This run uses the IHP SG13G2 PDK with a modified .lib file. The gates' delay, capacitance and power values were changed, so the results differ from those of the original IHP SG13G2. The other PDK files (.lef, .gds, wire RC) are unchanged.

File: src/rtl/dsp_chain_sop_accum.sv
// Sum-of-products chain result accumulator.
// Groups cfg_len beats into one dot product and queues it in a small FIFO.
module dsp_chain_sop_accum #(
  parameter int DATA_W     = 37,
  parameter int ACC_W      = 48,
  parameter int LEN_W      = 8,
  parameter int FIFO_DEPTH = 4
) (
  input  logic                     clk,
  input  logic                     reset,
  input  logic [LEN_W-1:0]         cfg_len,
  input  logic                     flush,
  input  logic                     in_valid,
  input  logic signed [DATA_W-1:0] in_data,
  output logic                     in_ready,
  output logic                     out_valid,
  output logic signed [ACC_W-1:0]  out_data,
  input  logic                     out_ready,
  output logic                     busy,
  output logic                     ovf
);

  localparam int PW = $clog2(FIFO_DEPTH);
  localparam int CW = PW + 1;

  logic signed [ACC_W-1:0] acc;
  logic [LEN_W-1:0]        beat_cnt;
  logic [LEN_W-1:0]        len_q;

  logic signed [ACC_W-1:0] mem [FIFO_DEPTH];
  logic [PW-1:0]           wptr;
  logic [PW-1:0]           rptr;
  logic [CW-1:0]           count;

  logic                    first;
  logic [LEN_W-1:0]        cfg_eff;
  logic [LEN_W-1:0]        eff_len;
  logic                    last;
  logic signed [ACC_W-1:0] acc_op;
  logic signed [ACC_W-1:0] in_ext;
  logic signed [ACC_W-1:0] sum;
  logic                    sum_ovf;
  logic                    accept;
  logic                    take;
  logic                    push;
  logic                    pop;
  logic                    full;

  assign full      = (count == CW'(FIFO_DEPTH));
  assign in_ready  = !full;
  assign out_valid = (count != '0);
  assign out_data  = mem[rptr];
  assign busy      = (beat_cnt != '0);

  assign first   = (beat_cnt == '0);
  assign cfg_eff = (cfg_len == '0) ? LEN_W'(1) : cfg_len;
  assign eff_len = first ? cfg_eff : len_q;
  assign last    = (beat_cnt == eff_len - LEN_W'(1));

  assign acc_op  = first ? '0 : acc;
  assign in_ext  = ACC_W'(in_data);
  assign sum     = acc_op + in_ext;
  assign sum_ovf = (acc_op[ACC_W-1] == in_ext[ACC_W-1]) &&
                   (sum[ACC_W-1] != acc_op[ACC_W-1]);

  assign accept = in_valid && in_ready;
  // a flushed beat is dropped entirely, including its overflow
  assign take   = accept && !flush;
  assign push   = take && last;
  assign pop    = out_valid && out_ready;

  always_ff @(posedge clk or negedge reset) begin
    if (!reset) begin
      acc      <= '0;
      beat_cnt <= '0;
      len_q    <= LEN_W'(1);
      ovf      <= 1'b0;
    end else begin
      if (flush) begin
        acc      <= '0;
        beat_cnt <= '0;
      end else if (accept) begin
        if (first)
          len_q <= cfg_eff;
        if (last) begin
          acc      <= '0;
          beat_cnt <= '0;
        end else begin
          acc      <= sum;
          beat_cnt <= beat_cnt + LEN_W'(1);
        end
      end
      if (take && sum_ovf)
        ovf <= 1'b1;
    end
  end

  always_ff @(posedge clk or negedge reset) begin
    if (!reset) begin
      for (int i = 0; i < FIFO_DEPTH; i++)
        mem[i] <= '0;
      wptr  <= '0;
      rptr  <= '0;
      count <= '0;
    end else begin
      if (push) begin
        mem[wptr] <= sum;
        wptr      <= wptr + PW'(1);
      end
      if (pop)
        rptr <= rptr + PW'(1);
      unique case ({push, pop})
        2'b10:   count <= count + CW'(1);
        2'b01:   count <= count - CW'(1);
        default: count <= count;
      endcase
    end
  end

endmodule

File: config.mk
export PLATFORM = ihp-sg13g2
export DESIGN_NAME = dsp_chain_sop_accum
export DESIGN_NICKNAME = d
export VERILOG_FILES = /design/src/rtl/dsp_chain_sop_accum.sv
export SDC_FILE = /design/constraint.sdc
export NUM_CORES = 1
export LEC_CHECK = 0
export ABC_AREA = 0
export ABC_CLOCK_PERIOD_IN_PS = 4800
export BUFFER_PORTS_ARGS = -buffer_cell sg13g2_buf_4
export CORE_UTILIZATION = 60
export CTS_CLUSTER_SIZE = 7
export DETAILED_ROUTE_END_ITERATION = 16
export GPL_TIMING_DRIVEN = 0
export LIB_FILES = /design/modified/sg13g2_stdcell_typ_1p20V_25C.lib
export PLACE_DENSITY = 0.81
export SYNTH_ARGS = -nofsm -noshare
export SYNTH_HDL_FRONTEND = slang
export SYNTH_SLANG_ARGS = --single-unit
File: constraint.sdc
create_clock -name clk -period 4.8 [get_ports clk]
set_clock_uncertainty 0.2 [all_clocks]
set_input_delay 0.24 -clock clk [delete_from_list [all_inputs] [get_ports clk]]
set_output_delay 0.24 -clock clk [all_outputs]
set_load 0.03 [all_outputs]
File: ihp-sg13g2_excerpts/config.mk
# Excerpt of ihp-sg13g2/config.mk
# A value set with ?= is a default, which the design's own settings replace.
export DONT_USE_CELLS += \
sg13g2_lgcp_1 \
sg13g2_sighold \
sg13g2_slgcp_1 \
sg13g2_dfrbp_2
export MIN_ROUTING_LAYER    ?= Metal2
export MAX_ROUTING_LAYER    ?= Metal5
File: ihp-sg13g2_excerpts/tech.lef
# Excerpt of ihp-sg13g2/lef/sg13g2_tech.lef
LAYER Metal1
  TYPE ROUTING ;
  DIRECTION HORIZONTAL ;
  PITCH 0.42 ;
  WIDTH 0.16 ;
END Metal1
LAYER Metal2
  TYPE ROUTING ;
  DIRECTION VERTICAL ;
  PITCH 0.48 ;
  WIDTH 0.20 ;
END Metal2
LAYER Metal3
  TYPE ROUTING ;
  DIRECTION HORIZONTAL ;
  PITCH 0.42 ;
  WIDTH 0.20 ;
END Metal3
LAYER Metal4
  TYPE ROUTING ;
  DIRECTION VERTICAL ;
  PITCH 0.48 ;
  WIDTH 0.20 ;
END Metal4
LAYER Metal5
  TYPE ROUTING ;
  DIRECTION HORIZONTAL ;
  PITCH 0.42 ;
  WIDTH 0.20 ;
END Metal5
# Excerpt of ihp-sg13g2/lef/sg13g2_stdcell.lef
SITE CoreSite
  CLASS CORE ;
  SIZE 0.48 BY 3.78 ;
END CoreSite
File: ihp-sg13g2_excerpts/setRC.tcl
# Excerpt of ihp-sg13g2/setRC.tcl
# kohm/um and pF/um, for estimates until the routed wires are extracted.
set_layer_rc -layer Metal2 -resistance 2.53519E-03 -capacitance 1.69121E-04
set_layer_rc -layer Metal3 -resistance 1.54329E-03 -capacitance 1.82832E-04
set_layer_rc -layer Metal4 -resistance 6.31424E-04 -capacitance 1.66454E-04
set_layer_rc -layer Metal5 -resistance 6.84051E-04 -capacitance 8.57431E-05
set_wire_rc -signal -resistance 2.07259E-03 -capacitance 1.73072E-04
set_wire_rc -clock -resistance 2.48603E-03 -capacitance 1.44812E-04
File: ihp-sg13g2_excerpts/modified/cells.lib
/* modified .lib: these are not the original PDK's values */
/* Excerpt of the modified library that the flow read. Cells: for some kinds of gate, the type with
   the most total area after synthesis of the first run. Some cells of the worst setup path after
   synthesis of the first run are included. Delay tables are given for some arcs of that path, cut
   to the rows and columns near its slews and loads. Of an arc's conditions, only those that set its
   delay on the path are kept. Further tables are examples, with their first few index points only.
   Other cells, attributes and tables are omitted. */
/* /design/modified/sg13g2_stdcell_typ_1p20V_25C.lib (modified) */
library (sg13g2_stdcell_typ_1p20V_25C) {
  delay_model : table_lookup;
  capacitive_load_unit (1,pf);
  leakage_power_unit : "1pW";
  time_unit : "1ns";
  voltage_unit : "1V";
  input_threshold_pct_fall : 50;
  input_threshold_pct_rise : 50;
  nom_voltage : 1.2;
  output_threshold_pct_fall : 50;
  output_threshold_pct_rise : 50;
  slew_lower_threshold_pct_fall : 20;
  slew_lower_threshold_pct_rise : 20;
  slew_upper_threshold_pct_fall : 80;
  slew_upper_threshold_pct_rise : 80;
  power_lut_template (POWER_7x7ds1) {
    variable_1 : input_transition_time;
    variable_2 : total_output_net_capacitance;
  }
  lu_table_template (TIMING_DELAY_7x7ds1) {
    variable_1 : input_net_transition;
    variable_2 : total_output_net_capacitance;
  }
  power_lut_template (passive_POWER_7x1ds1) {
    variable_1 : input_transition_time;
  }
  cell (sg13g2_a21oi_1) {
    area : 9.072;
    cell_leakage_power : 215.217;
    pin (Y) {
      direction : "output";
      function : "!((A1*A2)+B1)";
      max_capacitance : 0.3;
      timing () {
        related_pin : "A1";
        timing_sense : negative_unate;
        timing_type : combinational;
        cell_rise (TIMING_DELAY_7x7ds1) {
          index_1 ("0.0186, 0.0966");
          index_2 ("0.001, 0.0234, 0.039");
          values ( \
            "0.0422192, 0.160833, 0.241862", \
            "0.065383, 0.190046, 0.271457" \
          );
        }
      }
    }
    pin (A1) {
      direction : "input";
      capacitance : 0.00313448;
      rise_capacitance : 0.00310536;
      fall_capacitance : 0.0031636;
    }
    pin (A2) {
      direction : "input";
      capacitance : 0.00317147;
      rise_capacitance : 0.00321965;
      fall_capacitance : 0.00312329;
    }
    pin (B1) {
      direction : "input";
      capacitance : 0.00299342;
      rise_capacitance : 0.00306675;
      fall_capacitance : 0.0029201;
    }
  }
  cell (sg13g2_and2_1) {
    area : 9.072;
    cell_leakage_power : 198.158;
    pin (X) {
      direction : "output";
      function : "(A*B)";
      max_capacitance : 0.3;
      timing () {
        related_pin : "A";
        timing_sense : positive_unate;
        timing_type : combinational;
        cell_rise (TIMING_DELAY_7x7ds1) {
          index_1 ("0.0186, 0.0966");
          index_2 ("0.001, 0.0234, 0.039");
          values ( \
            "0.0477342, 0.097259, 0.128725", \
            "0.0709108, 0.121136, 0.152548" \
          );
        }
      }
    }
    pin (A) {
      direction : "input";
      capacitance : 0.00233916;
      rise_capacitance : 0.00234082;
      fall_capacitance : 0.00233748;
    }
    pin (B) {
      direction : "input";
      capacitance : 0.00233323;
      rise_capacitance : 0.00238234;
      fall_capacitance : 0.00228412;
    }
  }
  cell (sg13g2_buf_1) {
    area : 7.2576;
    cell_leakage_power : 165.475;
    pin (X) {
      direction : "output";
      function : "A";
      max_capacitance : 0.3;
    }
    pin (A) {
      direction : "input";
      capacitance : 0.00228602;
      rise_capacitance : 0.00231566;
      fall_capacitance : 0.00225639;
    }
  }
  cell (sg13g2_buf_8) {
    area : 23.5872;
    pin (X) {
      direction : "output";
      function : "A";
      max_capacitance : 2.4;
      timing () {
        related_pin : "A";
        timing_sense : positive_unate;
        timing_type : combinational;
        cell_fall (TIMING_DELAY_7x7ds1) {
          index_1 ("0.0186, 0.0966, 0.174");
          index_2 ("0.001, 0.1872");
          values ( \
            "0.0428677, 0.0874371", \
            "0.0681346, 0.113527", \
            "0.0849572, 0.131821" \
          );
        }
      }
    }
    pin (A) {
      direction : "input";
      capacitance : 0.00865144;
      rise_capacitance : 0.00879594;
      fall_capacitance : 0.00850695;
    }
  }
  cell (sg13g2_dfrbpq_1) {
    area : 48.9888;
    cell_leakage_power : 862.772;
    pin (Q) {
      direction : "output";
      function : "IQ";
      max_capacitance : 0.3;
      timing () {
        related_pin : "CLK";
        timing_sense : non_unate;
        timing_type : rising_edge;
        cell_fall (TIMING_DELAY_7x7ds1) {
          index_1 ("0.0186, 0.0966, 0.174");
          index_2 ("0.001, 0.0234, 0.039");
          values ( \
            "0.163542, 0.221665, 0.258355", \
            "0.203408, 0.261664, 0.298499", \
            "0.230208, 0.288433, 0.325228" \
          );
        }
      }
    }
    pin (CLK) {
      direction : "input";
      capacitance : 0.00224344;
      rise_capacitance : 0.00240517;
      fall_capacitance : 0.00205475;
      internal_power () {
        rise_power (passive_POWER_7x1ds1) {
          index_1 ("0.0186, 0.0966");
          values ( \
            "0.00883744, 0.0085284" \
          );
        }
      }
    }
    pin (D) {
      direction : "input";
      capacitance : 0.00114989;
      rise_capacitance : 0.00114172;
      fall_capacitance : 0.00115807;
    }
    pin (RESET_B) {
      direction : "input";
      capacitance : 0.00412019;
      rise_capacitance : 0.00412824;
      fall_capacitance : 0.00411349;
    }
    ff (IQ,IQN) {
      clear : "RESET_B'";
      clocked_on : "CLK";
      next_state : "D";
    }
  }
  cell (sg13g2_inv_1) {
    area : 5.4432;
    cell_leakage_power : 113.406;
    pin (Y) {
      direction : "output";
      function : "!(A)";
      max_capacitance : 0.3;
    }
    pin (A) {
      direction : "input";
      capacitance : 0.00240866;
      rise_capacitance : 0.00245213;
      fall_capacitance : 0.0023652;
    }
  }
  cell (sg13g2_inv_8) {
    area : 18.144;
    pin (Y) {
      direction : "output";
      function : "!(A)";
      max_capacitance : 2.4;
      timing () {
        related_pin : "A";
        timing_sense : negative_unate;
        timing_type : combinational;
        cell_fall (TIMING_DELAY_7x7ds1) {
          index_1 ("0.0186, 0.0966");
          index_2 ("0.001, 0.1872");
          values ( \
            "0.00892478, 0.0404961", \
            "0.0174075, 0.0660162" \
          );
        }
      }
    }
    pin (A) {
      direction : "input";
      capacitance : 0.0188586;
      rise_capacitance : 0.0191958;
      fall_capacitance : 0.0185214;
    }
  }
  cell (sg13g2_mux2_1) {
    area : 18.144;
    pin (X) {
      direction : "output";
      function : "(!S*A0)+(S*A1)";
      max_capacitance : 0.3;
      timing () {
        related_pin : "S";
        timing_sense : positive_unate;
        timing_type : combinational;
        when : "(!A0 * A1)";
        cell_fall (TIMING_DELAY_7x7ds1) {
          index_1 ("0.0186, 0.0966");
          index_2 ("0.001, 0.0234, 0.039");
          values ( \
            "0.0995725, 0.160175, 0.193371", \
            "0.127622, 0.188434, 0.221972" \
          );
        }
      }
    }
    pin (A0) {
      direction : "input";
      capacitance : 0.00230786;
      rise_capacitance : 0.0023431;
      fall_capacitance : 0.00227261;
    }
    pin (A1) {
      direction : "input";
      capacitance : 0.00239423;
      rise_capacitance : 0.00242933;
      fall_capacitance : 0.00235913;
    }
    pin (S) {
      direction : "input";
      capacitance : 0.00419176;
      rise_capacitance : 0.00423017;
      fall_capacitance : 0.00415334;
    }
  }
  cell (sg13g2_mux4_1) {
    area : 38.1024;
    cell_leakage_power : 613.767;
    pin (X) {
      direction : "output";
      function : "(A0*(!S0*!S1))+(A1*(S0*!S1))+(A2*(!S0*S1))+(A3*(S0*S1))";
      max_capacitance : 0.3;
    }
    pin (A0) {
      direction : "input";
      capacitance : 0.00230939;
      rise_capacitance : 0.00234548;
      fall_capacitance : 0.0022733;
    }
    pin (A1) {
      direction : "input";
      capacitance : 0.00229058;
      rise_capacitance : 0.00232446;
      fall_capacitance : 0.00225672;
    }
    pin (A2) {
      direction : "input";
      capacitance : 0.00230827;
      rise_capacitance : 0.00234292;
      fall_capacitance : 0.00227362;
    }
    pin (A3) {
      direction : "input";
      capacitance : 0.00235953;
      rise_capacitance : 0.00239321;
      fall_capacitance : 0.00232584;
    }
    pin (S0) {
      direction : "input";
      capacitance : 0.00684649;
      rise_capacitance : 0.00815945;
      fall_capacitance : 0.00553353;
    }
    pin (S1) {
      direction : "input";
      capacitance : 0.00416498;
      rise_capacitance : 0.00421084;
      fall_capacitance : 0.00411912;
    }
  }
  cell (sg13g2_nand2_1) {
    area : 7.2576;
    cell_leakage_power : 192.552;
    pin (Y) {
      direction : "output";
      function : "!(A*B)";
      max_capacitance : 0.3;
      internal_power () {
        related_pin : "B";
        rise_power (POWER_7x7ds1) {
          index_1 ("0.0186, 0.0966, 0.174");
          index_2 ("0.001, 0.0234");
          values ( \
            "0.00145779, 0.00156805", \
            "0.00134379, 0.00146632", \
            "0.00143073, 0.00142023" \
          );
        }
      }
    }
    pin (A) {
      direction : "input";
      capacitance : 0.00256848;
      rise_capacitance : 0.0026056;
      fall_capacitance : 0.00253136;
    }
    pin (B) {
      direction : "input";
      capacitance : 0.00265053;
      rise_capacitance : 0.00275547;
      fall_capacitance : 0.00254558;
    }
  }
  cell (sg13g2_nand3b_1) {
    area : 12.7008;
    pin (Y) {
      direction : "output";
      function : "!(!A_N*B*C)";
      max_capacitance : 0.3;
      timing () {
        related_pin : "C";
        timing_sense : negative_unate;
        timing_type : combinational;
        cell_fall (TIMING_DELAY_7x7ds1) {
          index_1 ("0.0186, 0.0966");
          index_2 ("0.001, 0.0234, 0.039");
          values ( \
            "0.0421643, 0.137418, 0.202668", \
            "0.0596552, 0.158866, 0.224466" \
          );
        }
      }
    }
    pin (A_N) {
      direction : "input";
      capacitance : 0.00197808;
      rise_capacitance : 0.00200474;
      fall_capacitance : 0.00195141;
    }
    pin (B) {
      direction : "input";
      capacitance : 0.00264605;
      rise_capacitance : 0.00274012;
      fall_capacitance : 0.00255197;
    }
    pin (C) {
      direction : "input";
      capacitance : 0.00266096;
      rise_capacitance : 0.00276892;
      fall_capacitance : 0.00255299;
    }
  }
  cell (sg13g2_nor2_1) {
    area : 7.2576;
    cell_leakage_power : 208.138;
    pin (Y) {
      direction : "output";
      function : "!(A+B)";
      max_capacitance : 0.3;
      timing () {
        related_pin : "B";
        timing_sense : negative_unate;
        timing_type : combinational;
        cell_rise (TIMING_DELAY_7x7ds1) {
          index_1 ("0.0186, 0.0966, 0.174");
          index_2 ("0.001, 0.0234, 0.039");
          values ( \
            "0.0262283, 0.124234, 0.190903", \
            "0.0431555, 0.150359, 0.217102", \
            "0.0522989, 0.174972, 0.242667" \
          );
        }
      }
    }
    pin (A) {
      direction : "input";
      capacitance : 0.0022197;
      rise_capacitance : 0.00219889;
      fall_capacitance : 0.0022405;
    }
    pin (B) {
      direction : "input";
      capacitance : 0.00213091;
      rise_capacitance : 0.00218472;
      fall_capacitance : 0.0020771;
    }
  }
  cell (sg13g2_o21ai_1) {
    area : 9.072;
    cell_leakage_power : 224.153;
    pin (Y) {
      direction : "output";
      function : "!((A1+A2)*B1)";
      max_capacitance : 0.3;
      timing () {
        related_pin : "A2";
        timing_sense : negative_unate;
        timing_type : combinational;
        cell_rise (TIMING_DELAY_7x7ds1) {
          index_1 ("0.0186, 0.0966");
          index_2 ("0.001, 0.0234");
          values ( \
            "0.0497112, 0.183909", \
            "0.0747128, 0.214193" \
          );
        }
      }
      internal_power () {
        related_pin : "B1";
        rise_power (POWER_7x7ds1) {
          index_1 ("0.0186, 0.0966, 0.174");
          index_2 ("0.001, 0.0234");
          values ( \
            "0.00189875, 0.00247455", \
            "0.0017268, 0.00220992", \
            "0.00189305, 0.00204774" \
          );
        }
      }
    }
    pin (A1) {
      direction : "input";
      capacitance : 0.0028321;
      rise_capacitance : 0.00290991;
      fall_capacitance : 0.00275429;
    }
    pin (A2) {
      direction : "input";
      capacitance : 0.0028061;
      rise_capacitance : 0.00296313;
      fall_capacitance : 0.00264907;
    }
    pin (B1) {
      direction : "input";
      capacitance : 0.00269609;
      rise_capacitance : 0.00277168;
      fall_capacitance : 0.0026205;
    }
  }
  cell (sg13g2_or2_1) {
    area : 9.072;
    cell_leakage_power : 290.684;
    pin (X) {
      direction : "output";
      function : "(A+B)";
      max_capacitance : 0.3;
    }
    pin (A) {
      direction : "input";
      capacitance : 0.00175281;
      rise_capacitance : 0.0017461;
      fall_capacitance : 0.00175951;
    }
    pin (B) {
      direction : "input";
      capacitance : 0.00163096;
      rise_capacitance : 0.00166776;
      fall_capacitance : 0.00159414;
    }
  }
  cell (sg13g2_or4_1) {
    area : 14.5152;
    pin (X) {
      direction : "output";
      function : "(A+B+C+D)";
      max_capacitance : 0.3;
      timing () {
        related_pin : "B";
        timing_sense : positive_unate;
        timing_type : combinational;
        cell_fall (TIMING_DELAY_7x7ds1) {
          index_1 ("0.0186, 0.0966, 0.174");
          index_2 ("0.001, 0.0234");
          values ( \
            "0.159566, 0.236067", \
            "0.182909, 0.259548", \
            "0.200338, 0.277514" \
          );
        }
      }
    }
    pin (A) {
      direction : "input";
      capacitance : 0.00183737;
      rise_capacitance : 0.00184672;
      fall_capacitance : 0.00182802;
    }
    pin (B) {
      direction : "input";
      capacitance : 0.00177298;
      rise_capacitance : 0.0017979;
      fall_capacitance : 0.00174806;
    }
    pin (C) {
      direction : "input";
      capacitance : 0.00174972;
      rise_capacitance : 0.00178591;
      fall_capacitance : 0.00171353;
    }
    pin (D) {
      direction : "input";
      capacitance : 0.00169143;
      rise_capacitance : 0.00176546;
      fall_capacitance : 0.00161739;
    }
  }
  cell (sg13g2_xnor2_1) {
    area : 14.5152;
    cell_leakage_power : 274.621;
    pin (Y) {
      direction : "output";
      function : "!(A^B)";
      max_capacitance : 0.3;
      timing () {
        related_pin : "B";
        timing_sense : positive_unate;
        timing_type : combinational;
        when : "A";
        cell_fall (TIMING_DELAY_7x7ds1) {
          index_1 ("0.0186, 0.0966, 0.174");
          index_2 ("0.001, 0.0234");
          values ( \
            "0.0740981, 0.168086", \
            "0.107077, 0.20355", \
            "0.12849, 0.226155" \
          );
        }
      }
    }
    pin (A) {
      direction : "input";
      capacitance : 0.00562179;
      rise_capacitance : 0.00565498;
      fall_capacitance : 0.0055886;
    }
    pin (B) {
      direction : "input";
      capacitance : 0.00508831;
      rise_capacitance : 0.00510961;
      fall_capacitance : 0.00506701;
    }
  }
}
# results with the modified .lib
Word-level counts from Yosys, hierarchy flattened
Index checks and enable logic that the tools add are counted.
{"block": "op_classes", "n_addsub": 7, "n_eq_ne": 6, "n_mux": 16, "n_bitwise": 3, "n_lt_le_gt_ge": 3, "n_reduce_logical": 16}
{"operator": "$mux W48", "count": 7}
{"operator": "$bwmux W192", "count": 1}
{"operator": "$bmux W48 S2", "count": 1}
{"operator": "$demux W48 S2", "count": 1}
{"operator": "$add A48 B37 Y48", "count": 1}
{"operator": "$mux W8", "count": 5}
{"operator": "$logic_not A8 Y1", "count": 2}
{"operator": "$add A8 B1 Y8 const B", "count": 1}
{"operator": "$eq A8 B8 Y1", "count": 1}
{"operator": "$reduce_bool A8 Y1", "count": 1}
{"operator": "$sub A8 B1 Y8 const B", "count": 1}
{"operator": "$logic_and A1 B1 Y1", "count": 7}
{"operator": "$ge A3 B3 Y1 const B", "count": 2}
{"operator": "$not A2 Y3", "count": 2}
{"operator": "$pmux W3 S2", "count": 1}
{"operator": "$add A2 B1 Y2 const B", "count": 2}
{"operator": "$reduce_bool A2 Y1", "count": 2}
{"operator": "$add A3 B1 Y3 const B", "count": 1}
{"operator": "$eq A3 B3 Y1 const B", "count": 1}
{"operator": "$lt A3 B1 Y1 const B", "count": 1}
{"operator": "$reduce_bool A3 Y1", "count": 1}
{"operator": "$sub A3 B1 Y3 const B", "count": 1}
{"operator": "$eq A2 B1 Y1 const B", "count": 1}
{"operator": "$eq A2 B2 Y1 const B", "count": 1}
{"operator": "5 further kinds", "count": 6}
{"block": "totals", "out_inout_bits": 52, "elab_cells": 62, "input_bits": 50, "reg_bits": 264}

Depth between registers and ports, before layout
Gate-level depths: netlist of the first run.
{"block": "logic_depth", "word_depth": 8, "depth_mapped": 23, "depth_no_buf": 13}

Worst setup path after synthesis of the first run
Ideal clock, no wire load.
{"block": "synth_path", "path_kind": "register to register", "from": "reg beat_cnt[6]", "to": "reg mem[170] (netlist bit)", "n_path_buf": 10, "required_time_ns": 4.468, "setup_time_ns": 0.132, "stages_incl_launch_ff": 22, "period_less_slack_ns": 2.022, "setup_slack_ns": 2.778, "t_arrival_ns": 1.690, "path_cell_list": "dfrbpq_1 buf_16 nor4_2 buf_8 and2_2 buf_8 inv_8 buf_8 mux2_1 xnor2_1 xnor2_1 or4_1 buf_1 nor2_1 and2_1 buf_1 buf_8 nand3b_1 buf_2 buf_8 buf_2 o21ai_1"}
{"block": "synth_between", "elab_chain_cells": 5, "word_cells_on_any_way": 8, "classes_between": "2 x add/sub; 1 x eq/ne; 3 x mux; 2 x reduce/logical"}
{"item": "from (decl)", "line_no": "27", "text": "logic [LEN_W-1:0] beat_cnt;"}
{"item": "from (signal assigned)", "line_no": "90", "text": "beat_cnt <= beat_cnt + LEN_W'(1);"}
{"item": "parallel branches: the longest is 5 deep, another holds $add A48 B37 Y48"}
{"item": "to (signal, indexed assignment)", "line_no": "107", "text": "mem[wptr] <= sum;"}
{"item": "to (decl)", "line_no": "30", "text": "logic signed [ACC_W-1:0] mem [FIFO_DEPTH];"}
Several ways; the timed one is not identified.
A chain may end at the register's enable or synchronous reset.

Final worst setup path of the first run
{"block": "layout_path", "from": "reg beat_cnt[6]", "to": "reg mem[161] (netlist bit)"}
Same word-level chain as after synthesis.

Cells and area after synthesis of the first run, for the excerpt's cell types
{"cell_type": "dfrbpq_1", "count": 264, "total_area_um2": 12933.0}
{"cell_type": "o21ai_1", "count": 338, "total_area_um2": 3066.3}
{"cell_type": "nand2_1", "count": 293, "total_area_um2": 2126.5}
{"cell_type": "mux4_1", "count": 48, "total_area_um2": 1828.9}
{"cell_type": "xnor2_1", "count": 74, "total_area_um2": 1074.1}
{"cell_type": "buf_1", "count": 121, "total_area_um2": 878.2}
{"cell_type": "a21oi_1", "count": 81, "total_area_um2": 734.8}
{"cell_type": "nor2_1", "count": 85, "total_area_um2": 616.9}
{"cell_type": "buf_8", "count": 25, "total_area_um2": 589.7}
{"cell_type": "and2_1", "count": 61, "total_area_um2": 553.4}
{"cell_type": "mux2_1", "count": 21, "total_area_um2": 381.0}
{"cell_type": "or2_1", "count": 41, "total_area_um2": 372.0}
{"cell_type": "inv_1", "count": 61, "total_area_um2": 332.0}
{"cell_type": "nand3b_1", "count": 7, "total_area_um2": 88.9}
{"cell_type": "or4_1", "count": 3, "total_area_um2": 43.5}
{"cell_type": "inv_8", "count": 1, "total_area_um2": 18.1}
{"cell_type": "types not in the excerpt (24)", "count": 416, "total_area_um2": 4915.2}
{"cell_type": "total", "count": 1940, "total_area_um2": 30552.6}

Cell delays on the worst setup path before layout of the first run
Ideal clock, no wire load.
{"block": "synth_launch", "path_kind": "register to register", "launch_clock_arrival_ns": 0.0000}
{"cell_type": "dfrbpq_1", "arc": "CLK->Q", "edge_in_out": "rise->fall", "input_slew_ns": 0.0000, "fanout": 1, "load_cap_pF": 0.0169, "arc_delay_ns": 0.1954}
{"cell_type": "buf_16", "arc": "A->X", "edge_in_out": "fall->fall", "input_slew_ns": 0.0638, "fanout": 6, "load_cap_pF": 0.0231, "arc_delay_ns": 0.0602}
{"cell_type": "nor4_2", "arc": "A->Y", "edge_in_out": "fall->rise", "input_slew_ns": 0.0149, "fanout": 1, "load_cap_pF": 0.0088, "arc_delay_ns": 0.1160}
{"cell_type": "buf_8", "arc": "A->X", "edge_in_out": "rise->rise", "input_slew_ns": 0.1000, "fanout": 8, "load_cap_pF": 0.0270, "arc_delay_ns": 0.0714}
{"cell_type": "and2_2", "arc": "A->X", "edge_in_out": "rise->rise", "input_slew_ns": 0.0208, "fanout": 1, "load_cap_pF": 0.0088, "arc_delay_ns": 0.0694}
{"cell_type": "buf_8", "arc": "A->X", "edge_in_out": "rise->rise", "input_slew_ns": 0.0266, "fanout": 6, "load_cap_pF": 0.0472, "arc_delay_ns": 0.0529}
{"cell_type": "inv_8", "arc": "A->Y", "edge_in_out": "rise->fall", "input_slew_ns": 0.0252, "fanout": 7, "load_cap_pF": 0.0257, "arc_delay_ns": 0.0140}
{"cell_type": "buf_8", "arc": "A->X", "edge_in_out": "fall->fall", "input_slew_ns": 0.0097, "fanout": 10, "load_cap_pF": 0.0353, "arc_delay_ns": 0.0482}
{"cell_type": "mux2_1", "arc": "S->X", "edge_in_out": "fall->fall", "input_slew_ns": 0.0193, "fanout": 3, "load_cap_pF": 0.0116, "arc_delay_ns": 0.1284}
{"cell_type": "xnor2_1", "arc": "B->Y", "edge_in_out": "fall->fall", "input_slew_ns": 0.0546, "fanout": 1, "load_cap_pF": 0.0051, "arc_delay_ns": 0.1066}
{"cell_type": "xnor2_1", "arc": "B->Y", "edge_in_out": "fall->fall", "input_slew_ns": 0.0531, "fanout": 1, "load_cap_pF": 0.0018, "arc_delay_ns": 0.0919}
{"cell_type": "or4_1", "arc": "B->X", "edge_in_out": "fall->fall", "input_slew_ns": 0.0384, "fanout": 1, "load_cap_pF": 0.0023, "arc_delay_ns": 0.1698}
{"cell_type": "buf_1", "arc": "A->X", "edge_in_out": "fall->fall", "input_slew_ns": 0.0350, "fanout": 2, "load_cap_pF": 0.0047, "arc_delay_ns": 0.0468}
{"cell_type": "nor2_1", "arc": "B->Y", "edge_in_out": "fall->rise", "input_slew_ns": 0.0175, "fanout": 3, "load_cap_pF": 0.0076, "arc_delay_ns": 0.0550}
{"cell_type": "and2_1", "arc": "A->X", "edge_in_out": "rise->rise", "input_slew_ns": 0.0626, "fanout": 1, "load_cap_pF": 0.0023, "arc_delay_ns": 0.0637}
{"cell_type": "buf_1", "arc": "A->X", "edge_in_out": "rise->rise", "input_slew_ns": 0.0182, "fanout": 2, "load_cap_pF": 0.0116, "arc_delay_ns": 0.0547}
{"cell_type": "buf_8", "arc": "A->X", "edge_in_out": "rise->rise", "input_slew_ns": 0.0386, "fanout": 10, "load_cap_pF": 0.0345, "arc_delay_ns": 0.0535}
{"cell_type": "nand3b_1", "arc": "C->Y", "edge_in_out": "rise->fall", "input_slew_ns": 0.0213, "fanout": 1, "load_cap_pF": 0.0026, "arc_delay_ns": 0.0496}
{"cell_type": "buf_2", "arc": "A->X", "edge_in_out": "fall->fall", "input_slew_ns": 0.0350, "fanout": 4, "load_cap_pF": 0.0214, "arc_delay_ns": 0.0654}
{"cell_type": "buf_8", "arc": "A->X", "edge_in_out": "fall->fall", "input_slew_ns": 0.0310, "fanout": 10, "load_cap_pF": 0.0373, "arc_delay_ns": 0.0556}
{"cell_type": "buf_2", "arc": "A->X", "edge_in_out": "fall->fall", "input_slew_ns": 0.0203, "fanout": 10, "load_cap_pF": 0.0265, "arc_delay_ns": 0.0653}
{"cell_type": "o21ai_1", "arc": "A2->Y", "edge_in_out": "fall->rise", "input_slew_ns": 0.0358, "fanout": 1, "load_cap_pF": 0.0011, "arc_delay_ns": 0.0561}
{"block": "synth_capture", "t_arrival_ns": 1.6898, "required_time_ns": 4.4678, "setup_slack_ns": 2.7780}

# results with the modified .lib
==> results of run 1 <==
path summary, 6_finish.rpt:
check / from / to / slack (ns) / cells after the start
max in group asynchronous: reset / mem[144] / 3.65 / 6
hold reg to reg: mem[58] / mem[58] / 0.06 / 2
setup reg to reg: beat_cnt[6] / mem[161] / 1.73 / 27
hold / removal: in_data[0] / acc[0] / 0.01 / 3
min in group asynchronous: reset / ovf / 0.32 / 3
setup / recovery: beat_cnt[6] / mem[161] / 1.73 / 27
critical path: cells and delay by family (launching register included):
kind | cells | cell delay, ns
flops | 1 | 0.21
compound gates | 3 | 0.29
mux | 1 | 0.11
buf+inv | 16 | 1.36
simple gates | 7 | 0.71
sequential cells by signal, indices dropped and copies added (netlist names):
register	flops
beat_cnt	8
len_q	8
count	3
acc	48
rptr	2
ovf	1
mem	192
wptr	2
cell type report:
| type | instances | share of cell area (%) |
|---|---|---|
| multi-input combinational | 1377 | 41.8 |
| clock buffer | 49 | 5.80 |
| sequential | 264 | 37.0 |
| inverter | 62 | 1.00 |
| timing repair buffer | 246 | 6.68 |
| clock inverter | 1 | 0.0208 |
| buffer | 237 | 7.67 |
kinds of logic after synthesis:
family          Yosys count  synth area share (%)
xor+xnor                115                  5.46
flops                   264                  42.3
simple gates            676                  18.7
mux                      69                  7.23
compound gates          517                  16.4
buf+inv                 299                  9.92
layout by cell type, fill, tap and decap left out, types with 54 or more instances in the layout:
cell type,n
xnor2_1,74
nor2_1,85
dfrbpq_1,264
and2_1,61
a21oi_1,81
buf_2,54
buf_1,293
inv_1,61
buf_4,100
nand2_1,293
o21ai_1,338
power by group through the flow:
stage	sequential, µW	combinational, µW	clock (µW)
after floorplan	2600	834	0
after global placement	2600	1110	0
after detailed placement	2610	1190	0
after CTS	2600	1210	1450
after global routing	2610	1310	1530
final	2600	1220	1460
through the flow:
stage / total power (µW) / utilization (%) / setup slack [ns] / cell area (µm²) / hold WS, ns
global route: 5450 / 69.6 / 1.47 / 34900 / 0.00498
CTS: 5260 / 69.6 / 1.69 / 34900 / 0.00272
global placement: 3720 / 62.9 / 2.43 / 31600 / 0.0579
floorplan: 3430 / - / 2.78 / 30600 / 0.0508
detailed placement: 3800 / 65.3 / 1.70 / 32800 / 0.0623
finish: 5280 / 69.6 / 1.73 / 34900 / 0.0142
metal layers:
metal,share of wire [%],up-vias
Metal1,-,7450
Metal2,49,7370
Metal3,43,735
Metal4,7.0,23
Metal5,0.27,-
what timing repair did:
action	CTS	global route
resized for setup	0	0
endpoints found under the hold margin	5	0
hold buffers	5	0
setup buffers	0	0
setup endpoints to repair	0	0
==> run summary, run 1 <==
Int Pwr: 3860 µW
Comb power frac: 23.2%
final std cells w/o fill: 2,236
post-synth top area share: 42.3%
post-synth top area cell: dfrbpq_1
WS Path Type: flop to flop
CP Launch Type: flop
Antenna Cells: 0
Synthesized Nets: 1,990
Synth warnings: 1
Initial Util: 60.9%
GRT overflow: 0
n_taps: 0
post-route antenna net violation count: 0
H-tree depth: 3
Fmax: 0.326 GHz
clock latency on the worst-skew pair: 0.20 ns
GR peak layer: Metal2
RSZ-0062 raised after global routing: false
min Tclk post-route: 3.07 ns
register area share after synthesis: 42.3%
drt first-iter violations: 1,254
top_reg_cell synth: dfrbpq_1
clock power share: 27.7%
Max-slew headroom: 83.6%
TritonRoute pass-1 iters: 5
P_leak: 2.08 µW
share of power burned in registers: 49.2%
endpoint type of the worst setup path: flop
CP most frequent cell: buf_1
fillers: 2,321
Core Footprint: 0.0502 mm²
Routed Metal4 length: 4980 µm
Worst Path Required: 4.64 ns
Multi-input gate area: 0.0146 mm²
DIE WIDTH: 261 µm
Metal2 wire length: 35,300 µm
Switching Share: 26.8%
die height: 261 µm
CTS Buf Count: 47
FP Rows: 59
Sink Count: 264
post-route setup TNS: 0 ns
DRT Wirelength: 71,500 µm
antenna violations before repair: 0
Die Footprint: 0.0679 mm²
Max stage delay on crit path: 0.21 ns
max cap viols: 0
#FFs+latches synth: 264
syn_area_per_cell: 15.7 µm²
Metal3 usage: 20.7%
Metal2 GRT Util: 34.4%
Setup-failing EPs final: 0
Longest Clk Path Bufs: 3
Post-Synthesis Cells: 1,940
Pwr per Cell Area: 151 mW/mm²
placer congestion estimate: 0.489
Top Ports: 102
share of cells above drive strength 1: 11.4%
Area contributors post-synth: dfrbpq_1 (42%), o21ai_1 (10%), nand2_1 (7.0%)
DR vias/cell: 6.97
Worst-path clk slew: 0.02 ns
gr usage total: 13.6%
final hold violations: 0
top cells by count, synth: o21ai_1 (338), nand2_1 (293), dfrbpq_1 (264)
NetSw: 1420 µW
Final period util: 63.9%
DR WL/cell: 32.0 µm
critical path arrival: 2.91 ns
HP Class: input pin to flop
via count: 15,578
CTS Root Cell: buf_8
CTS tree: built
final-stage net count: 2,285
synthesized area: 0.0306 mm²
Metal4 Usage GRT: 0.820%
Detailed Place HPWL: 54,600 µm
DR DRC count: 0
Area Overhead vs Synth: 14.3%
first-pass GRT wire length: 109,000 µm
fin. max-slew vios: 0
Seq. cell area: 0.0129 mm²
vias in the first global route: 14,994
worst-path fanout max: 8
port bufs: 69
status: finished clean
Detail Route Metal3 WL: 31,000 µm
pin count of the biggest net entering global routing: 9
placed insts: 2,181
max-fanout violation count: 0
Netlist cell types: 40
slowest cell on the critical path: dfrbpq_1
worst-margin pin slew: 0.410 ns
IR drop worst, VDD: 0.00234 V
most common cell in the netlist: o21ai_1
No activity file was read; power rests on OpenSTA's default activity.
==> run 2: changes to the inputs <==
Settings changed: ABC_CLOCK_PERIOD_IN_PS 4800 to 3000.
Clock period 4.8 ns to 3 ns, I/O delays scaled along.
# results with the modified .lib
==> run summary, run 2 (synthesis results as in run 1) <==
DR vias/cell: 6.95 (-0.22%)
Top Ports: 102 (unchanged)
die height: 261 µm (unchanged)
placer congestion estimate: 0.489 (unchanged)
P_leak: 2.07 µW (-0.64%)
endpoint type of the worst setup path: flop
pin count of the biggest net entering global routing: 9 (unchanged)
Worst-path clk slew: 0.02 ns (about the same)
worst-margin pin slew: 0.394 ns (-0.0162 ns)
RSZ-0062 raised after global routing: false
fin util: 69.8% (+0.30 points)
Setup-failing EPs final: 0 (unchanged)
Placed Instance Area: 0.0328 mm² (unchanged)
biggest registers after layout: mem (192), acc (48)
Pwr per Cell Area: 241 mW/mm² (+60%)
most frequent cells in the layout: o21ai_1 (338), nand2_1 (293), buf_1 (283)
CTS Buf Count: 47 (unchanged)
TritonRoute pass-1 iters: 5 (unchanged)
max cap viols: 0 (unchanged)
final std cells w/o fill: 2,247 (+0.49%)
DIE WIDTH: 261 µm (unchanged)
Area Overhead vs Synth: 14.8%
post-route antenna net violation count: 0 (unchanged)
Die Footprint: 0.0679 mm² (unchanged)
CTS Root Cell: buf_8
WHS: 0.0377 ns (+0.0235 ns)
worst-path fanout max: 8 (unchanged)
placed insts: 2,181 (unchanged)
H-tree depth: 3 (unchanged)
DR WL/cell: 31.9 µm (-0.26%)
fin. max-slew vios: 0 (unchanged)
gr usage total: 13.6% (+0.027 points)
vias in the first global route: 15,029 (+0.23%)
final hold violations: 0 (unchanged)
Max-slew headroom: 84.3% (+0.65 points)
via count: 15,620 (+0.27%)
Antenna Cells: 0 (unchanged)
n_taps: 0 (unchanged)
post-route setup TNS: 0 ns (unchanged)
Fmax: 0.352 GHz (+8.0%)
CP Launch Type: flop
Worst Path Required: 2.85 ns (-1.79 ns)
status: finished clean
Reg with most FFs: mem
Sink Count: 264 (unchanged)
share of cells above drive strength 1: 12.1% (+0.79 points)
post-route cell area: 0.0351 mm² (+0.43%)
Final period util: 94.8% (+31 points)
Initial Util: 60.9% (unchanged)
critical path arrival: 2.69 ns (-0.22 ns)
most common cell after layout, fill and taps aside: o21ai_1
clock latency on the worst-skew pair: 0.20 ns (about the same)
antenna violations before repair: 0 (unchanged)
drt first-iter violations: 1,293 (+3.1%)
max FFs per register: 192 (unchanged)
min Tclk post-route: 2.84 ns (-0.226 ns)
GRT overflow: 0 (unchanged)
Longest Clk Path Bufs: 3 (unchanged)
Detailed Place HPWL: 54,600 µm (unchanged)
port bufs: 69 (unchanged)
HP Class: input pin to flop
Core Footprint: 0.0502 mm² (unchanged)
FP Rows: 59 (unchanged)
WS Path Type: flop to flop
final-stage net count: 2,296 (+0.48%)
DRT Wirelength: 71,600 µm (+0.23%)
CTS tree: built
DR DRC count: 0 (unchanged)
first-pass GRT wire length: 109,000 µm (+0.27%)
IR drop worst, VDD: 0.00367 V (+57%)
max-fanout violation count: 0 (unchanged)
[run 2: routing by layer]
metal   routed length (µm)  vias to the layer above  global-route usage (%)  share of wire [%]
Metal4                4550                       16                   0.807                6.3
Metal1                   -                     7469                       -                  -
Metal5                 193                        -                  0.0455               0.27
Metal3               31000                      714                    20.7                 43
Metal2               35900                     7421                    34.6                 50
[run 2: area by class of cell]
| type | instances | area [µm²] |
|---|---|---|
| sequential | 264 | 12900 |
| buffer | 237 | 2680 |
| timing repair buffer | 257 | 2480 |
| inverter | 62 | 350 |
| fill | 2310 | 15100 |
| clock inverter | 1 | 7.26 |
| clock buffer | 49 | 2030 |
| multi-input combinational | 1377 | 14600 |
[run 2: stage by stage]
step	setup slack [ns]	total power, µW
after floorplan	0.978	5490
after global placement	0.641	5940
after detailed placement	-0.105	6080
after CTS	0.00545	8410
after global routing	0.0142	8740
final	0.157	8470
[run 2: path summary, 6_finish.rpt]
kind / from / end / slack (ns) / cells past startpoint
worst max register to register: beat_cnt[6] / mem[144] / 0.16 / 24
worst min-delay path: in_data[7] / mem[7] / 0.04 / 4
worst max-delay path: beat_cnt[6] / mem[144] / 0.16 / 24
min in group asynchronous: reset / ovf / 0.22 / 3
worst min register to register: mem[58] / mem[58] / 0.06 / 2
max in group asynchronous: reset / mem[144] / 1.95 / 6
[run 2: repair_timing]
action | CTS | global route
resized for setup | 4 | 9
pin swaps | 3 | 2
hold buffers | 8 | 0
endpoints found under the hold margin | 17 | 0
setup endpoints to repair | 100 | 153
setup buffers | 5 | 3
[run 2: critical path, stage by stage (launching register included)]
cell and delay, ns:
dfrbpq_1 0.22, buf_16 0.07, nor4_2 0.03, buf_8 0.05
and2_2 0.06, buf_8 0.06, inv_8 0.02, buf_8 0.04
buf_1 0.14, buf_8 0.08, buf_2 0.10, buf_2 0.09
buf_2 0.12, buf_16 0.07, buf_1 0.14, buf_1 0.09
buf_1 0.16, buf_1 0.12, buf_1 0.15, buf_1 0.12
buf_2 0.12, nand2_1 0.14, xor2_1 0.14, buf_2 0.07
o21ai_1 0.08
[run 2: report_power, final]
group / internal, µW / total [µW] / switching [µW]
clock network: 1300 / 2340 / 1040
registers: 4090 / 4160 / 65.7
logic: 804 / 1970 / 1170
==> run 3: changes to the inputs <==
Settings changed: ABC_CLOCK_PERIOD_IN_PS 3000 to 2720.
Clock period 3 ns to 2.72 ns, I/O delays scaled along.
# results with the modified .lib
==> run summary, run 3 (synthesis results as in run 1) <==
worst-margin pin slew: 0.393 ns (-0.00124 ns)
post-route cell area: 0.0353 mm² (+0.71%)
Antenna Cells: 0 (unchanged)
IR drop worst, VDD: 0.00408 V (+11%)
DR WL/cell: 31.9 µm (about the same)
DR vias/cell: 6.95 (about the same)
most frequent cells in the layout: o21ai_1 (338), nand2_1 (293), buf_1 (265)
DIE WIDTH: 261 µm (unchanged)
Initial Util: 60.9% (unchanged)
pin count of the biggest net entering global routing: 9 (unchanged)
max FFs per register: 192 (unchanged)
vias in the first global route: 15,049 (+0.13%)
Max-slew headroom: 84.3% (about the same)
critical path arrival: 2.47 ns (-0.22 ns)
fin. max-slew vios: 0 (unchanged)
CTS tree: built
share of power burned in registers: 48.9% (-0.2 points)
post-route setup TNS: 0 ns (unchanged)
NetSw: 2530 µW (+11%)
Max stage delay on crit path: 0.21 ns (about the same)
Int Pwr: 6840 µW (+11%)
Detailed Place HPWL: 54,600 µm (unchanged)
n_taps: 0 (unchanged)
P_leak: 2.05 µW (-0.84%)
antenna violations before repair: 0 (unchanged)
Placed Instance Area: 0.0328 mm² (unchanged)
Metal2 wire length: 36,200 µm (+0.84%)
H-tree depth: 3 (unchanged)
CTS Buf Count: 47 (unchanged)
Die Footprint: 0.0679 mm² (unchanged)
Top Ports: 102 (unchanged)
Core Footprint: 0.0502 mm² (unchanged)
CP Launch Type: flop
max layer used: Metal5
Routed Metal4 length: 4630 µm (+1.9%)
Reg with most FFs: mem
gr usage total: 13.7% (+0.045 points)
most common cell after layout, fill and taps aside: o21ai_1
status: finished clean
CP Cell Sequence: buf_16 > nor4_2 > buf_8 > and2_2 > buf_8 > inv_8 > buf_8 > buf_2 > buf_8 > buf_2 > buf_2 > buf_2 > buf_16 > buf_1 > buf_1 > buf_2 > buf_1 > buf_2 > buf_1 > buf_2 > nand2_1 > xor2_1 > buf_2 > o21ai_1
Detail Route Metal3 WL: 31,300 µm (+0.89%)
CTS Root Cell: buf_8
drt first-iter violations: 1,310 (+1.3%)
slowest cell on the critical path: dfrbpq_2
FP Rows: 59 (unchanged)
port bufs: 69 (unchanged)
total power: 9380 µW (+11%)
Final period util: 96.3% (+1.5 points)
GRT overflow: 0 (unchanged)
DR DRC count: 0 (unchanged)
DRT Wirelength: 72,200 µm (+0.81%)
WS Path Type: flop to flop
Worst-path clk slew: 0.02 ns (about the same)
final-stage net count: 2,312 (+0.70%)
clock power share: 27.6% (about the same)
Area Overhead vs Synth: 15.6%
post-route antenna net violation count: 0 (unchanged)
Longest Clk Path Bufs: 3 (unchanged)
Worst Path Required: 2.57 ns (-0.28 ns)
Sink Count: 264 (unchanged)
HP Class: input pin to flop
Fmax: 0.382 GHz (+8.6%)
first-pass GRT wire length: 110,000 µm (+0.27%)
worst-path fanout max: 8 (unchanged)
max-fanout violation count: 0 (unchanged)
placer congestion estimate: 0.489 (unchanged)
max cap viols: 0 (unchanged)
final hold violations: 0 (unchanged)
clock latency on the worst-skew pair: 0.20 ns (about the same)
biggest registers after layout: mem (192), acc (48)
TritonRoute pass-1 iters: 4 (-1)
die height: 261 µm (unchanged)
Pwr per Cell Area: 265 mW/mm² (+9.9%)
Switching Share: 27.0% (+0.11 points)
min Tclk post-route: 2.62 ns (-0.224 ns)
endpoint type of the worst setup path: flop
via count: 15,719 (+0.63%)
CP most frequent cell: buf_2
share of cells above drive strength 1: 13.8% (+1.6 points)
Comb power frac: 23.5% (+0.2 points)
Setup-failing EPs final: 0 (unchanged)
==> run 3: final timing paths <==
| kind | to | startpoint | slack (ns) | cells past startpoint |
|---|---|---|---|---|
| max | mem[144] | beat_cnt[6] | 0.10 | 24 |
| min | acc[14] | in_data[14] | 0.03 | 3 |
| max reg2reg | mem[144] | beat_cnt[6] | 0.10 | 24 |
| min reg2reg | mem[58] | mem[58] | 0.06 | 2 |
| max in group asynchronous | mem[144] | reset | 1.67 | 6 |
| min in group asynchronous | ovf | reset | 0.22 | 3 |
==> run 3: stage by stage <==
stage	utilization [%]	instances	hold slack [ns]	setup WS (ns)
4_1_cts	69.9	2249	0.000161	0.00170
6_report	70.3	2263	0.0279	0.102
3_5_place_dp	65.3	2181	0.0623	-0.385
3_3_place_gp	62.9	2009	0.0579	0.361
2_1_floorplan	-	1940	0.0163	0.698
5_1_grt	70.3	2263	0.0118	-0.0275
==> run 3: repair_timing <==
item,CTS,global route
hold buffers,8,1
pin swaps,7,14
resized for setup,29,21
cloned,0,0
setup buffers,10,15
setup endpoints to repair,231,218
endpoints found under the hold margin,17,1
==> run 3: layer usage <==
metal	GRT usage, %	vias to the layer above
Metal4	0.820	9
Metal1	-	7489
Metal3	20.7	700
Metal2	34.7	7521
Metal5	0.0455	-
==> run 3: cell type report <==
cell class | instances | area [µm²]
Fill cell | 2288 | 14900
Buffer | 235 | 2670
Multi-Input combinational cell | 1377 | 14600
Sequential cell | 264 | 12900
Clock buffer | 49 | 2030
Timing Repair Buffer | 275 | 2720
Clock inverter | 1 | 7.26
Inverter | 62 | 350
==> run 3: critical path: cells and delay by family (launching register included) <==
family                 cells  cell delay, ns
buffers and inverters     19            1.64
AND/OR/NAND/NOR            3            0.21
AO/OA/AOI/OAI              1            0.08
flip-flops                 1            0.21
XOR/XNOR                   1            0.13
==> run 3: power groups by stage <==
stage	registers [µW]	clock network, µW	logic (µW)
final	4580	2580	2210
after floorplan	4580	0	1470
after CTS	4580	2560	2150
after global placement	4600	0	1960
after global routing	4600	2700	2360
after detailed placement	4600	0	2110
